--- config.mk ---
export PLATFORM = asap7
export DESIGN_NAME = tof_echo_capture
export DESIGN_NICKNAME = d
export VERILOG_FILES = /design/src/rtl/rangefinder_pkg.sv /design/src/rtl/echo_sync_edge.sv /design/src/rtl/tof_echo_capture.sv
export SDC_FILE = /design/constraint.sdc
export NUM_CORES = 1
export LEC_CHECK = 0
export BUFFER_PORTS_ARGS = -buffer_cell BUFx2_ASAP7_75t_R
export CORE_MARGIN = 1
export CORE_UTILIZATION = 37
export CORNER = BC
export CTS_BUF_LIST = BUFx8_ASAP7_75t_R
export CTS_CLUSTER_SIZE = 30
export DETAILED_ROUTE_END_ITERATION = 7
export PLACE_DENSITY = 0.59
export SYNTH_ARGS = -nofsm -noshare
export SYNTH_HDL_FRONTEND = slang
export SYNTH_SLANG_ARGS = --single-unit
--- constraint.sdc ---
# times in ps, capacitances in fF
create_clock -name clk -period 279 [get_ports clk]
set_clock_uncertainty 10 [all_clocks]
set_input_delay 41.85 -clock clk [delete_from_list [all_inputs] [get_ports clk]]
set_output_delay 41.85 -clock clk [all_outputs]
set_load 5 [all_outputs]
--- src/rtl/rangefinder_pkg.sv ---
// Shared definitions for the rangefinder datapath (pulse generator and echo capture).
package rangefinder_pkg;

  // Counter width shared by the pulse generator delay/length range and the ToF counter.
  localparam int CNT_W_DEFAULT = 17;

  // Measurement sequencer states.
  typedef enum logic [1:0] {
    IDLE    = 2'd0,
    MEASURE = 2'd1,
    HOLD    = 2'd2
  } state_t;

endpackage

--- src/rtl/echo_sync_edge.sv ---
// Synchroniser for an asynchronous comparator output followed by a registered
// rising-edge detector. Total added latency is STAGES+1 cycles; rise is a 1-cycle pulse.
module echo_sync_edge #(
  parameter int STAGES = 2
) (
  input  logic clk,
  input  logic reset_n,
  input  logic din,
  output logic rise
);

  logic [STAGES-1:0] sync;
  logic              sync_d;

  // Shift the raw input through the synchroniser chain, keep one cycle of history
  // of the synchronised level and register the rising-edge pulse.
  always_ff @(posedge clk or negedge reset_n) begin
    if (!reset_n) begin
      sync   <= '0;
      sync_d <= 1'b0;
      rise   <= 1'b0;
    end else begin
      sync   <= {sync[STAGES-2:0], din};
      sync_d <= sync[STAGES-1];
      rise   <= sync[STAGES-1] & ~sync_d;
    end
  end

endmodule

--- src/rtl/tof_echo_capture.sv ---
// Time-of-flight capture: counts cycles from the start strobe to the first echo
// rising edge past the blanking window (or to the timeout) and holds the result
// until the consumer accepts it through a valid/ready handshake.
module tof_echo_capture
  import rangefinder_pkg::*;
#(
  parameter int CNT_W       = CNT_W_DEFAULT,
  parameter int SYNC_STAGES = 2
) (
  input  logic             clk,
  input  logic             reset_n,
  input  logic             start,
  input  logic [15:0]      blank,
  input  logic [CNT_W-1:0] timeout,
  input  logic             echo_in,
  output logic [CNT_W-1:0] result_tof,
  output logic             result_timeout,
  output logic             result_valid,
  input  logic             result_ready,
  output logic             busy,
  output logic             overrun
);

  state_t           state;
  logic [CNT_W-1:0] cnt;
  logic [15:0]      blank_q;
  logic [CNT_W-1:0] timeout_q;
  logic             echo_edge;
  logic             edge_ok;

  echo_sync_edge #(
    .STAGES(SYNC_STAGES)
  ) u_echo_sync (
    .clk    (clk),
    .reset_n(reset_n),
    .din    (echo_in),
    .rise   (echo_edge)
  );

  // Echo edge counts only once the blanking window has elapsed (zero-extended compare).
  assign edge_ok = echo_edge && (cnt >= CNT_W'(blank_q));

  // Measurement sequencer with counter, latched limits and registered outputs.
  always_ff @(posedge clk or negedge reset_n) begin
    if (!reset_n) begin
      state          <= IDLE;
      cnt            <= '0;
      blank_q        <= '0;
      timeout_q      <= '0;
      result_tof     <= '0;
      result_timeout <= 1'b0;
      result_valid   <= 1'b0;
      busy           <= 1'b0;
      overrun        <= 1'b0;
    end else begin
      // A start that arrives while a measurement or result is outstanding is dropped.
      overrun <= start && (state != IDLE);
      case (state)
        IDLE: begin
          if (start) begin
            blank_q   <= blank;
            timeout_q <= timeout;
            cnt       <= '0;
            state     <= MEASURE;
            busy      <= 1'b1;
          end
        end
        MEASURE: begin
          if (edge_ok) begin
            // Edge wins over a coincident timeout.
            result_tof     <= cnt;
            result_timeout <= 1'b0;
            result_valid   <= 1'b1;
            state          <= HOLD;
          end else if (cnt == timeout_q) begin
            result_tof     <= timeout_q;
            result_timeout <= 1'b1;
            result_valid   <= 1'b1;
            state          <= HOLD;
          end else begin
            // The timeout check above bounds cnt, so it never wraps.
            cnt <= cnt + 1'b1;
          end
        end
        HOLD: begin
          if (result_ready) begin
            result_valid <= 1'b0;
            busy         <= 1'b0;
            state        <= IDLE;
          end
        end
        default: begin
          state        <= IDLE;
          result_valid <= 1'b0;
          busy         <= 1'b0;
        end
      endcase
    end
  end

endmodule

==> results.txt, run 1 <==
Register area share after synthesis: 0.460
Drt drc: 0
Cell with the most instances after synthesis: DFFASRHQNx1
Critical-path maximum fanout: 8
Clk buf depth: 2
Number of max-slew violations in the final report: 0
Synth-to-Final Area Change: 27.6%
Critical R2R Launch: cnt[8]
Gpl congestion: 0.574
Worst-margin pin slew: 90.8 ps
Yosys top cell area share: 0.460
Worst setup startpoint: cnt[8]
#FFs+latches synth: 77
Netlist Area Pre-Place: 63.5 sq um
GRT Util Overall: 0.0781
Worst skew pair latency: 41 ps
Root buf cell: BUFx8
Slew HR: 0.716
Distinct cells, synth: 34
Switching Power: 0.745 mW
CTS buffer count: 9
Setup ws final: -1.33 ps
FMAX: 3570 MHz
Status: finished with violations
Reg2reg end: result_tof[15]
IO buf count: 58
Final hold violations: 0
CTS tree: built
Setup_tns: -3.87 ps
Via count: 4721
N_diodes: 0
IO Pins: 59
Crit. End Element: flip-flop
Clock power frac: 0.156
Share of layout cells above drive strength 1: 0.369
Tightest hold margin: 1.20 ps
Avg Vias per Cell: 6.48
Area of the multi-input gates: 28.9 sq um
Power Dens Cells: 24700 mW/mm^2
DRT antenna net count: 0
Setup Viol. Count Final: 6
Tmin final: 280 ps
Sequential Power Share: 0.334
Sw Share: 0.373
Pre-antenna DRT Iters: 4
Htree depth: 3
Worst R2R Path Depth: 10
VDD IR max: 0.00538 V
Initial drt markers: 64
Die area: 228 sq um
Final period util: 1.00
Logic pwr share: 0.511
Total Power: 2.00 mW
R2R setup slack: -1 ps
Layout net count: 667
Pin count of the biggest net entering global routing: 43
Synth async-reset ratio: 1.00
Wirelength, routed: 1.43 mm
Cells after Synth: 439
WP data required: 296 ps
End of the critical path: result_tof[15]
RSZ-0062 raised after global routing: true
Failing checks: setup timing
DP HPWL: 1.09 mm
Startpoint Class: flip-flop
First-pass GRT wire length: 2.23 mm
Hold Path Class: input port to asynchronous set/reset pin
Vias in the first global route: 4470
Commonest cells in the netlist: DFFASRHQNx1, AO21x1, INVx1, BUFx2, AND2x2
CP Class: flip-flop to flip-flop
Clock transition at path regs: 12 ps
Die height: 15.1 microns
Core area: 169 sq um
Max Cap Violations: 0
Starting Density: 0.375
Syn avg cell area: 0.145 sq um
Aggregate global routing overflow: 0
Cell taking the most area after synthesis: DFFASRHQNx1
Static Leak: 45.3 nW
Internal cell power: 1.25 mW
Ranking of synthesized cells by area: DFFASRHQNx1, AO21x1, AOI211x1, INVx1, BUFx2
WL per Instance: 1.96 microns
WP data arrival: 297 ps
Clk sinks: 77
Yosys Warn Count: 1
Die W: 15.1 microns
FF+latch area: 29.2 sq um
Fill cells: 910
Row count: 48
Main synth FF type: DFFASRHQNx1
routing by layer:
| layer | part of all wire | global-route usage | wire, microns | vias up |
|---|---|---|---|---|
| M7 | 0 | 0 | 0 | - |
| M6 | 0 | 0 | 0 | 0 |
| M5 | 0.034 | 0.0288 | 49 | 0 |
| M4 | 0.076 | 0.0176 | 108 | 56 |
| M3 | 0.50 | 0.157 | 709 | 241 |
| M2 | 0.39 | 0.178 | 561 | 2631 |
| M1 | - | - | - | 1793 |
final cells by class:
cell class	count	share of cell area
sequential	77	0.360
multi-input combinational	265	0.356
timing repair buffer	140	0.151
tie	77	0.0416
tap	96	0.0346
inverter	59	0.0322
clock buffer	10	0.0216
clock inverter	4	0.00270
metrics by stage:
step	utilization	std cells	area (sq um)	setup slack (ps)
after global routing	0.478	728	81.0	-7.57
after floorplan	-	515	67.1	-10.6
final	0.478	728	81.0	-1.33
after detailed placement	0.452	690	76.5	-7.22
after CTS	0.469	712	79.4	-1.67
after global placement	0.452	690	76.5	-5.01
logic make-up (layout without fill, tap and decap cells):
family,after synthesis,count (layout),synth area share
compound gates,148,148,0.264
xor+xnor,19,19,0.0480
buf+inv,96,213,0.0869
flops,77,77,0.460
other cells,1,77,0.000689
simple gates,98,98,0.140
flip-flops by register name (all words and copies together), names as in the netlist:
register / flops
u_echo_sync.sync_d: 1
u_echo_sync.sync: 2
overrun: 1
result_timeout: 1
result_valid: 1
result_tof: 17
timeout_q: 17
busy: 1
cnt: 17
u_echo_sync.rise: 1
blank_q: 16
state: 2
what timing repair did:
action                                 4_1_cts  5_1_grt
cloned                                       1        2
hold buffers                                 1        1
pin swaps                                    9       20
setup buffers                                6       13
resized for setup                            5        8
setup endpoints to repair                   26       33
endpoints found under the hold margin        1        1
cell usage in the layout (no fill, tap or decap):
| cell type | n |
|---|---|
| AO21x1 | 61 |
| NOR2x1 | 15 |
| AO222x2 | 1 |
| XNOR2x2 | 7 |
| OR5x1 | 2 |
| OR3x1 | 8 |
| BUFx8 | 10 |
| OAI21x1 | 15 |
| AOI21x1 | 1 |
| OA211x2 | 6 |
| AND2x2 | 20 |
| DFFASRHQNx1 | 77 |
| INVx1 | 59 |
| BUFx3 | 66 |
| TIEHIx1 | 77 |
| AND5x1 | 2 |
| OR3x2 | 1 |
| NAND2x2 | 2 |
| AO221x1 | 5 |
| AOI211x1 | 18 |
| AO221x2 | 1 |
| AND2x4 | 1 |
| OA21x2 | 18 |
| NOR3x1 | 1 |
| BUFx2 | 60 |
| OR4x1 | 4 |
| BUFx6f | 14 |
| INVx3 | 1 |
| AND3x1 | 20 |
| AND4x1 | 1 |
| XOR2x2 | 12 |
| AO21x2 | 1 |
| OAI22x1 | 2 |
| AO32x1 | 9 |
| AOI22x1 | 5 |
| INVx2 | 3 |
| AO22x1 | 5 |
| OR2x2 | 9 |
| NAND2x1 | 12 |
how the worst min path moves through the flow:
| stage | cells past startpoint | slack (ps) | endpoint | start |
|---|---|---|---|---|
| CTS | 2 | 0.4 | u_echo_sync.sync[0] | echo_in |
| finish | 2 | 1 | result_tof[1] | reset_n |
| global route | 2 | 2 | timeout_q[1] | timeout[1] |
| global placement | 1 | 21 | u_echo_sync.sync[1] | u_echo_sync.sync[0] |
| floorplan | 0 | 15 | blank_q[0] | reset_n |
| detailed placement | 1 | 22 | u_echo_sync.sync[1] | u_echo_sync.sync[0] |
power by group through the flow:
stage               registers [mW]  logic [mW]  clock network, mW
floorplan                    0.660       0.776                  0
global placement             0.676       0.964                  0
detailed placement           0.678       0.970                  0
CTS                          0.669       0.989              0.315
global route                 0.676        1.06              0.326
finish                       0.667        1.02              0.311
critical path, cell delays in order, from the launching register on:
cell	delay, ps
DFFASRHQNx1	44
BUFx3	19
XOR2x2	20
OR4x1	23
OR3x1	21
OR4x1	32
AND2x2	19
AO221x2	31
BUFx6f	20
AOI211x1	12
AO21x1	13
No activity file was read; power rests on OpenSTA's default activity.
==> inputs of run 2 (changes only) <==
Settings changed: CTS_BUF_LIST BUFx8_ASAP7_75t_R to unset, GPL_ROUTABILITY_DRIVEN set to 0.
==> run 2 against run 1 <==
Compared with the run above: the run still ends with setup timing unresolved; largest power group unchanged; fmax grew 0.22%; critical path depth is the same; die area is the same; clock power shrank 14%; global-route usage grew 0.059 points; cell area grew 1.1%; sequential share of layout area shrank 0.40 points; register-to-register slack is essentially flat; via count grew 1.8%; sequential power is essentially flat; count of clock-buffer cells in the layout grew 3.
==> results.txt, run 2 (same netlist as run 1, synthesis figures left out) <==
N_diodes: 0 (unchanged)
Htree depth: 3 (unchanged)
Core area: 169 sq um (unchanged)
Static Leak: 45.6 nW (was 45.3 nW)
Critical R2R Launch: cnt[8] (unchanged)
Pin count of the biggest net entering global routing: 43 (unchanged)
Final period util: 1.00 (about the same)
Share of layout cells above drive strength 1: 0.390 (was 0.369)
Inst Count DP: 690 (unchanged)
Worst skew pair latency: 47 ps (was 41 ps)
Via count: 4807 (was 4721)
WP data required: 303 ps (was 296 ps)
WL per Instance: 1.93 microns (was 1.96 microns)
Most common cell after layout, fill and taps aside: BUFx2
Setup_tns: -2.04 ps (was -3.87 ps)
Finished Cell Area: 81.9 sq um (was 81.0 sq um)
GRT Util Overall: 0.0787 (was 0.0781)
Worst setup startpoint: cnt[8] (unchanged)
Wirelength, routed: 1.45 mm (was 1.43 mm)
CTS buffer count: 9 (unchanged)
RSZ-0062 raised after global routing: true (unchanged)
Clk buf depth: 2 (unchanged)
Number of max-slew violations in the final report: 0 (unchanged)
Row count: 48 (unchanged)
Critical-path maximum fanout: 8 (unchanged)
Setup Viol. Count Final: 6 (unchanged)
Crit. End Element: flip-flop (unchanged)
Status: finished with violations (unchanged)
R2R setup slack: -0.7 ps (was -1 ps)
Slew HR: 0.720 (was 0.716)
CTS tree: built (unchanged)
Failing checks: setup timing (unchanged)
Pre-antenna DRT Iters: 4 (unchanged)
Clk sinks: 77 (unchanged)
Root buf cell: BUFx4 (was BUFx8)
Largest regs: cnt: 17 flops, result_tof: 17 flops, timeout_q: 17 flops (unchanged)
IO buf count: 58 (unchanged)
First-pass GRT wire length: 2.26 mm (was 2.23 mm)
WP data arrival: 303 ps (was 297 ps)
Hold Path Class: input port to asynchronous set/reset pin (unchanged)
Die height: 15.1 microns (unchanged)
Starting Density: 0.375 (unchanged)
DRT antenna net count: 0 (unchanged)
Final Util: 0.484 (was 0.478)
Startpoint Class: flip-flop (unchanged)
Layout net count: 686 (was 667)
Commonest non-fill, non-tap cells in the layout: BUFx2, DFFASRHQNx1, TIEHIx1 (was DFFASRHQNx1, TIEHIx1, BUFx3)
FMAX: 3580 MHz (was 3570 MHz)
Die W: 15.1 microns (unchanged)
DP HPWL: 1.09 mm (unchanged)
IO Pins: 59 (unchanged)
Initial drt markers: 71 (was 64)
Tightest hold margin: 4.91 ps (was 1.20 ps)
Aggregate global routing overflow: 0 (unchanged)
Final hold violations: 0 (unchanged)
Tmin final: 280 ps (about the same)
Drt drc: 0 (unchanged)
Synth-to-Final Area Change: 29.1% (was 27.6%)
Max Cap Violations: 0 (unchanged)
Avg Vias per Cell: 6.44 (was 6.48)
Worst-margin pin slew: 89.6 ps (was 90.8 ps)
Final std cells w/o fill: 747 (was 728)
Cell Area, Placed: 76.5 sq um (unchanged)
Die area: 228 sq um (unchanged)
Vias in the first global route: 4557 (was 4470)
VDD IR max: 0.00511 V (was 0.00538 V)
Clock transition at path regs: 17 ps (was 12 ps)
Power Dens Cells: 23800 mW/mm^2 (was 24700 mW/mm^2)
CP Class: flip-flop to flip-flop (unchanged)
Setup ws final: -0.711 ps (was -1.33 ps)
## run 2: cell types whose count changed in the layout (fill, tap and decap cells not counted), moves of 2 or more
cell   change
BUFx2     +22
BUFx8      -9
INVx1      -2
BUFx4      +9
## run 2: metrics by stage
| step | worst slack [ps] | power [mW] |
|---|---|---|
| 6_report | -0.711 | 1.95 |
| 5_1_grt | -7.02 | 2.01 |
| 4_1_cts | -1.80 | 1.93 |
| 3_5_place_dp | -7.22 | 1.65 |
| 3_3_place_gp | -5.01 | 1.64 |
| 2_1_floorplan | -10.6 | 1.44 |
## run 2: critical path, cell delays in order, from the launching register on
cell and delay, ps:
DFFASRHQNx1 46, BUFx3 18, XOR2x2 20, OR4x1 23
OR3x1 21, OR4x1 32, AND2x2 19, AO221x2 31
BUFx6f 19, AOI211x1 12, AO21x1 13
## run 2: final timing paths
kind,end,cells past startpoint
max,result_tof[15],10
min,result_tof[1],3
max reg2reg,result_tof[15],10
min reg2reg,u_echo_sync.sync[1],1
max in group asynchronous,u_echo_sync.sync[1],3
min in group clk,blank_q[12],3
## run 2: what timing repair did
| item | in CTS | in global routing |
|---|---|---|
| pin swaps | 12 | 23 |
| hold buffers | 22 | 0 |
| resized for setup | 6 | 5 |
| setup buffers | 7 | 12 |
| cloned | 1 | 1 |
| endpoints found under the setup margin | 26 | 23 |
| hold endpoints to repair | 26 | 0 |
## run 2: per-layer routing
layer | vias to the layer above | wire length [microns] | part of all wire | GRT usage
M1 | 1831 | - | - | -
M2 | 2681 | 564 | 0.39 | 0.180
M3 | 248 | 723 | 0.50 | 0.161
M4 | 47 | 111 | 0.077 | 0.0212
M5 | 0 | 45 | 0.031 | 0.0221
M6 | 0 | 0 | 0 | 0
M7 | - | 0 | 0 | 0
## run 2: cell type report
class / instances / area, sq um
fillers: 902 / 87.5
well taps: 96 / 2.80
tie cells: 77 / 3.37
multi-input cells: 265 / 28.9
clock buffers: 13 / 1.47
inverters: 59 / 2.61
repair buffers: 159 / 13.5
clock inverters: 1 / 0.0729
flip-flops and latches: 77 / 29.2
## run 2: power breakdown
part / switching, mW / internal (mW) / total, mW
Combinational: 0.491 / 0.529 / 1.02
Clock: 0.138 / 0.128 / 0.266
Sequential: 0.110 / 0.554 / 0.664
Total: 0.738 / 1.21 / 1.95
==> inputs of run 3 (changes only) <==
Settings changed: ABC_AREA set to 1, PLACE_DENSITY 0.59 to 0.58.
==> run 3 against run 2 <==
Compared with the run above: the run now ends clean; area after synthesis rose by 15%; sequential cell count did not move; critical path depth rose by 2; sequential power rose by 43%; critical endpoint is now result_tof[8]; register-to-register slack improved by 11 ps; clock power rose by 13%; synthesized cell count rose by 19%; count of clock-buffer cells in the layout rose by 1; via count fell by 1.9%; core utilization fell by 3.1 points; die area rose by 13%; non-clock buffer count fell by 31.
==> results.txt, run 3 <==
IO Pins: 59 (unchanged)
Reg2reg end: result_tof[8] (was result_tof[15])
Cells after Synth: 521 (was 439)
Layout net count: 740 (was 686)
#FFs+latches synth: 77 (unchanged)
IO buf count: 58 (unchanged)
Root buf cell: BUFx4 (unchanged)
R2R setup slack: 10 ps (was -0.7 ps)
Share of layout cells above drive strength 1: 0.298 (was 0.390)
Row count: 51 (was 48)
Distinct cells, synth: 32 (was 34)
Final period util: 0.965 (was 1.00)
Worst R2R Path Depth: 12 (was 10)
N_diodes: 0 (unchanged)
Clock transition at path regs: 19 ps (was 17 ps)
WL per Instance: 1.70 microns (was 1.93 microns)
Power Dens Cells: 35300 mW/mm^2 (was 23800 mW/mm^2)
Setup_tns: 0 ps (was -2.04 ps)
Cell taking the most area after synthesis: DFFASRHQNx1 (unchanged)
Static Leak: 42.5 nW (was 45.6 nW)
Startpoint Class: flip-flop (unchanged)
Final Util: 0.453 (was 0.484)
Pre-CTS setup slack: 13.3 ps (was -7.22 ps)
Crit path depth: 12 (was 10)
RSZ-0062 raised after global routing: false (was true)
Critical-path maximum fanout: 28 (was 8)
Critical R2R Launch: cnt[15] (was cnt[8])
Via count: 4717 (was 4807)
DP HPWL: 1.09 mm (about the same)
Register area share after synthesis: 0.399 (was 0.460)
Clk sinks: 77 (unchanged)
Number of max-slew violations in the final report: 0 (unchanged)
Tmin final: 269 ps (was 280 ps)
VDD IR max: 0.00658 V (was 0.00511 V)
Die W: 16.1 microns (was 15.1 microns)
Clk buf depth: 2 (unchanged)
GRT Util Overall: 0.0682 (was 0.0787)
Max Cap Violations: 0 (unchanged)
WP data arrival: 293 ps (was 303 ps)
Starting Density: 0.379 (was 0.375)
Crit. End Element: flip-flop (unchanged)
Worst-margin pin slew: 104 ps (was 89.6 ps)
Cell with the most instances after synthesis: NOR2x1 (was DFFASRHQNx1)
Worst setup startpoint: cnt[15] (was cnt[8])
Status: finished, final reports clean (was finished with violations)
Pre-antenna DRT Iters: 3 (was 4)
Final hold violations: 0 (unchanged)
Setup Viol. Count Final: 0 (was 6)
Hold Path Class: input port to flip-flop (was input port to asynchronous set/reset pin)
Vias in the first global route: 4553 (was 4557)
DRT antenna net count: 0 (unchanged)
Ranking of synthesized cells by area: DFFASRHQNx1, NOR2x1, OAI21x1, AO21x1, XOR2x2 (was DFFASRHQNx1, AO21x1, AOI211x1, INVx1, BUFx2)
Largest regs: cnt: 17 flops, result_tof: 17 flops, timeout_q: 17 flops (unchanged)
WP data required: 303 ps (about the same)
Worst skew pair latency: 48 ps (was 47 ps)
Die height: 16.1 microns (was 15.1 microns)
CP Class: flip-flop to flip-flop (unchanged)
Fill cells: 987 (was 902)
Netlist Area Pre-Place: 73.2 sq um (was 63.5 sq um)
Top delay family on crit path: compound AO/OA/AOI/OAI gates (was simple AND/OR/NAND/NOR gates)
Wirelength, routed: 1.37 mm (was 1.45 mm)
Commonest non-fill, non-tap cells in the layout: NOR2x1, BUFx2, DFFASRHQNx1, TIEHIx1, INVx1 (was BUFx2, DFFASRHQNx1, TIEHIx1)
Setup ws final: 9.79 ps (was -0.711 ps)
Max stage delay on crit path: 56 ps (was 46 ps)
Total Power: 3.09 mW (was 1.95 mW)
Hold path start: echo_in
Slowest CP cell: DFFASRHQNx1 (unchanged)
Main synth FF type: DFFASRHQNx1 (unchanged)
Finished Cell Area: 87.5 sq um (was 81.9 sq um)
Most used cell, CP: OAI21x1 (was OR4x1)
Commonest cells in the netlist: NOR2x1, DFFASRHQNx1, INVx1, OAI21x1, AO21x1 (was DFFASRHQNx1, AO21x1, INVx1, BUFx2, AND2x2)
CP Cell Sequence: INVx4, AOI21x1, NAND2x2, NOR2x2, NAND3x2, OAI21x1, OAI21x1, BUFx6f, AOI21x1, BUFx10, OAI21x1, OAI21x1 (was BUFx3, XOR2x2, OR4x1, OR3x1, OR4x1, AND2x2, AO221x2, BUFx6f, AOI211x1, AO21x1)
End of the critical path: result_tof[8] (was result_tof[15])
CP Buf/Inv Count: 3 (was 2)
Post-CTS Setup Bufs: 0 (was 7)
Slew HR: 0.676 (was 0.720)
Htree depth: 3 (unchanged)
Die area: 258 sq um (was 228 sq um)
Syn avg cell area: 0.141 sq um (was 0.145 sq um)
First-pass GRT wire length: 2.28 mm (was 2.26 mm)
Avg Vias per Cell: 5.83 (was 6.44)
Aggregate global routing overflow: 0 (unchanged)
CTS buffer count: 9 (unchanged)
Synth async-reset ratio: 1.00 (unchanged)
Core area: 193 sq um (was 169 sq um)
CTS tree: built (unchanged)
Synth-to-Final Area Change: 19.6% (was 29.1%)
FMAX: 3710 MHz (was 3580 MHz)
Yosys Warn Count: 1 (unchanged)
Initial drt markers: 91 (was 71)
Drt drc: 0 (unchanged)
Pin count of the biggest net entering global routing: 43 (unchanged)
Yosys top cell area share: 0.399 (was 0.460)
Cell Area, Placed: 82.6 sq um (was 76.5 sq um)
Most common cell after layout, fill and taps aside: NOR2x1 (was BUFx2)
## run 3: cell count changes after synthesis, sizes merged, moves of 8 or more
cell    delta
AO32       -9
OAI21     +28
AO21      -24
AND2      -15
AOI21     +24
NAND2     +20
OA21      -14
OR2        -8
XOR2       +8
AOI211    -18
NOR2     +111
NAND3      +8
## run 3: timing repair
| action | CTS | global route |
|---|---|---|
| hold endpoints to repair | 50 | 0 |
| gates resized for setup | 0 | 2 |
| hold buffers | 41 | 0 |
| endpoints found under the setup margin | 0 | 1 |
## run 3: metrics by stage
stage | cells | hold WS [ps]
floorplan | 597 | 14.9
global placement | 752 | 21.1
detailed placement | 752 | 21.1
CTS | 809 | 2.22
global route | 809 | 0.858
finish | 809 | 4.31
## run 3: metal layers
metal | GRT usage | vias to the layer above | routed length (microns)
M1 | - | 1886 | -
M7 | 0 | - | 0
M4 | 0.0187 | 42 | 86
M6 | 0 | 0 | 0
M2 | 0.164 | 2600 | 580
M5 | 0.0213 | 0 | 47
M3 | 0.131 | 189 | 659
## run 3: worst min path at each step
stage | endpoint | slack [ps] | cells after the start
finish | u_echo_sync.sync[0] | 4 | 3
floorplan | blank_q[0] | 15 | 0
CTS | u_echo_sync.sync[0] | 2 | 3
global route | u_echo_sync.sync[0] | 0.9 | 3
global placement | u_echo_sync.sync[1] | 21 | 1
detailed placement | u_echo_sync.sync[1] | 21 | 1
## run 3: logic make-up after synthesis
| logic type | after synthesis | synth area share |
|---|---|---|
| xor gates and xnor gates | 31 | 0.0697 |
| other | 1 | 0.000597 |
| adders and majority gates | 2 | 0.00358 |
| DFF | 77 | 0.399 |
| and+or+nand+nor | 199 | 0.270 |
| buffers and inverters | 100 | 0.0962 |
| AOI/OAI and AO/OA | 111 | 0.161 |
## run 3: worst reg2reg max path: cells and delay by family (launching register included)
kind / cells / stage delay (ps)
DFF: 1 / 56
and+or+nand+nor: 3 / 33
AOI/OAI and AO/OA: 6 / 92
buffers and inverters: 3 / 65
## run 3: report_power, final
group / leakage, nW / internal, mW / switching (mW)
clock: 1.49 / 0.154 / 0.146
sequential: 8.81 / 0.683 / 0.268
combinational: 32.2 / 0.838 / 1.00
## run 3: area by class of cell
class | count | area [sq um] | area share
flip-flops and latches | 77 | 29.2 | 0.334
inverters | 66 | 3.08 | 0.0351
tie cells | 77 | 3.37 | 0.0385
clock buffers | 14 | 1.71 | 0.0195
repair buffers | 128 | 10.1 | 0.115
well taps | 102 | 2.97 | 0.0340
clock inverters | 2 | 0.160 | 0.00183
multi-input cells | 343 | 36.9 | 0.422
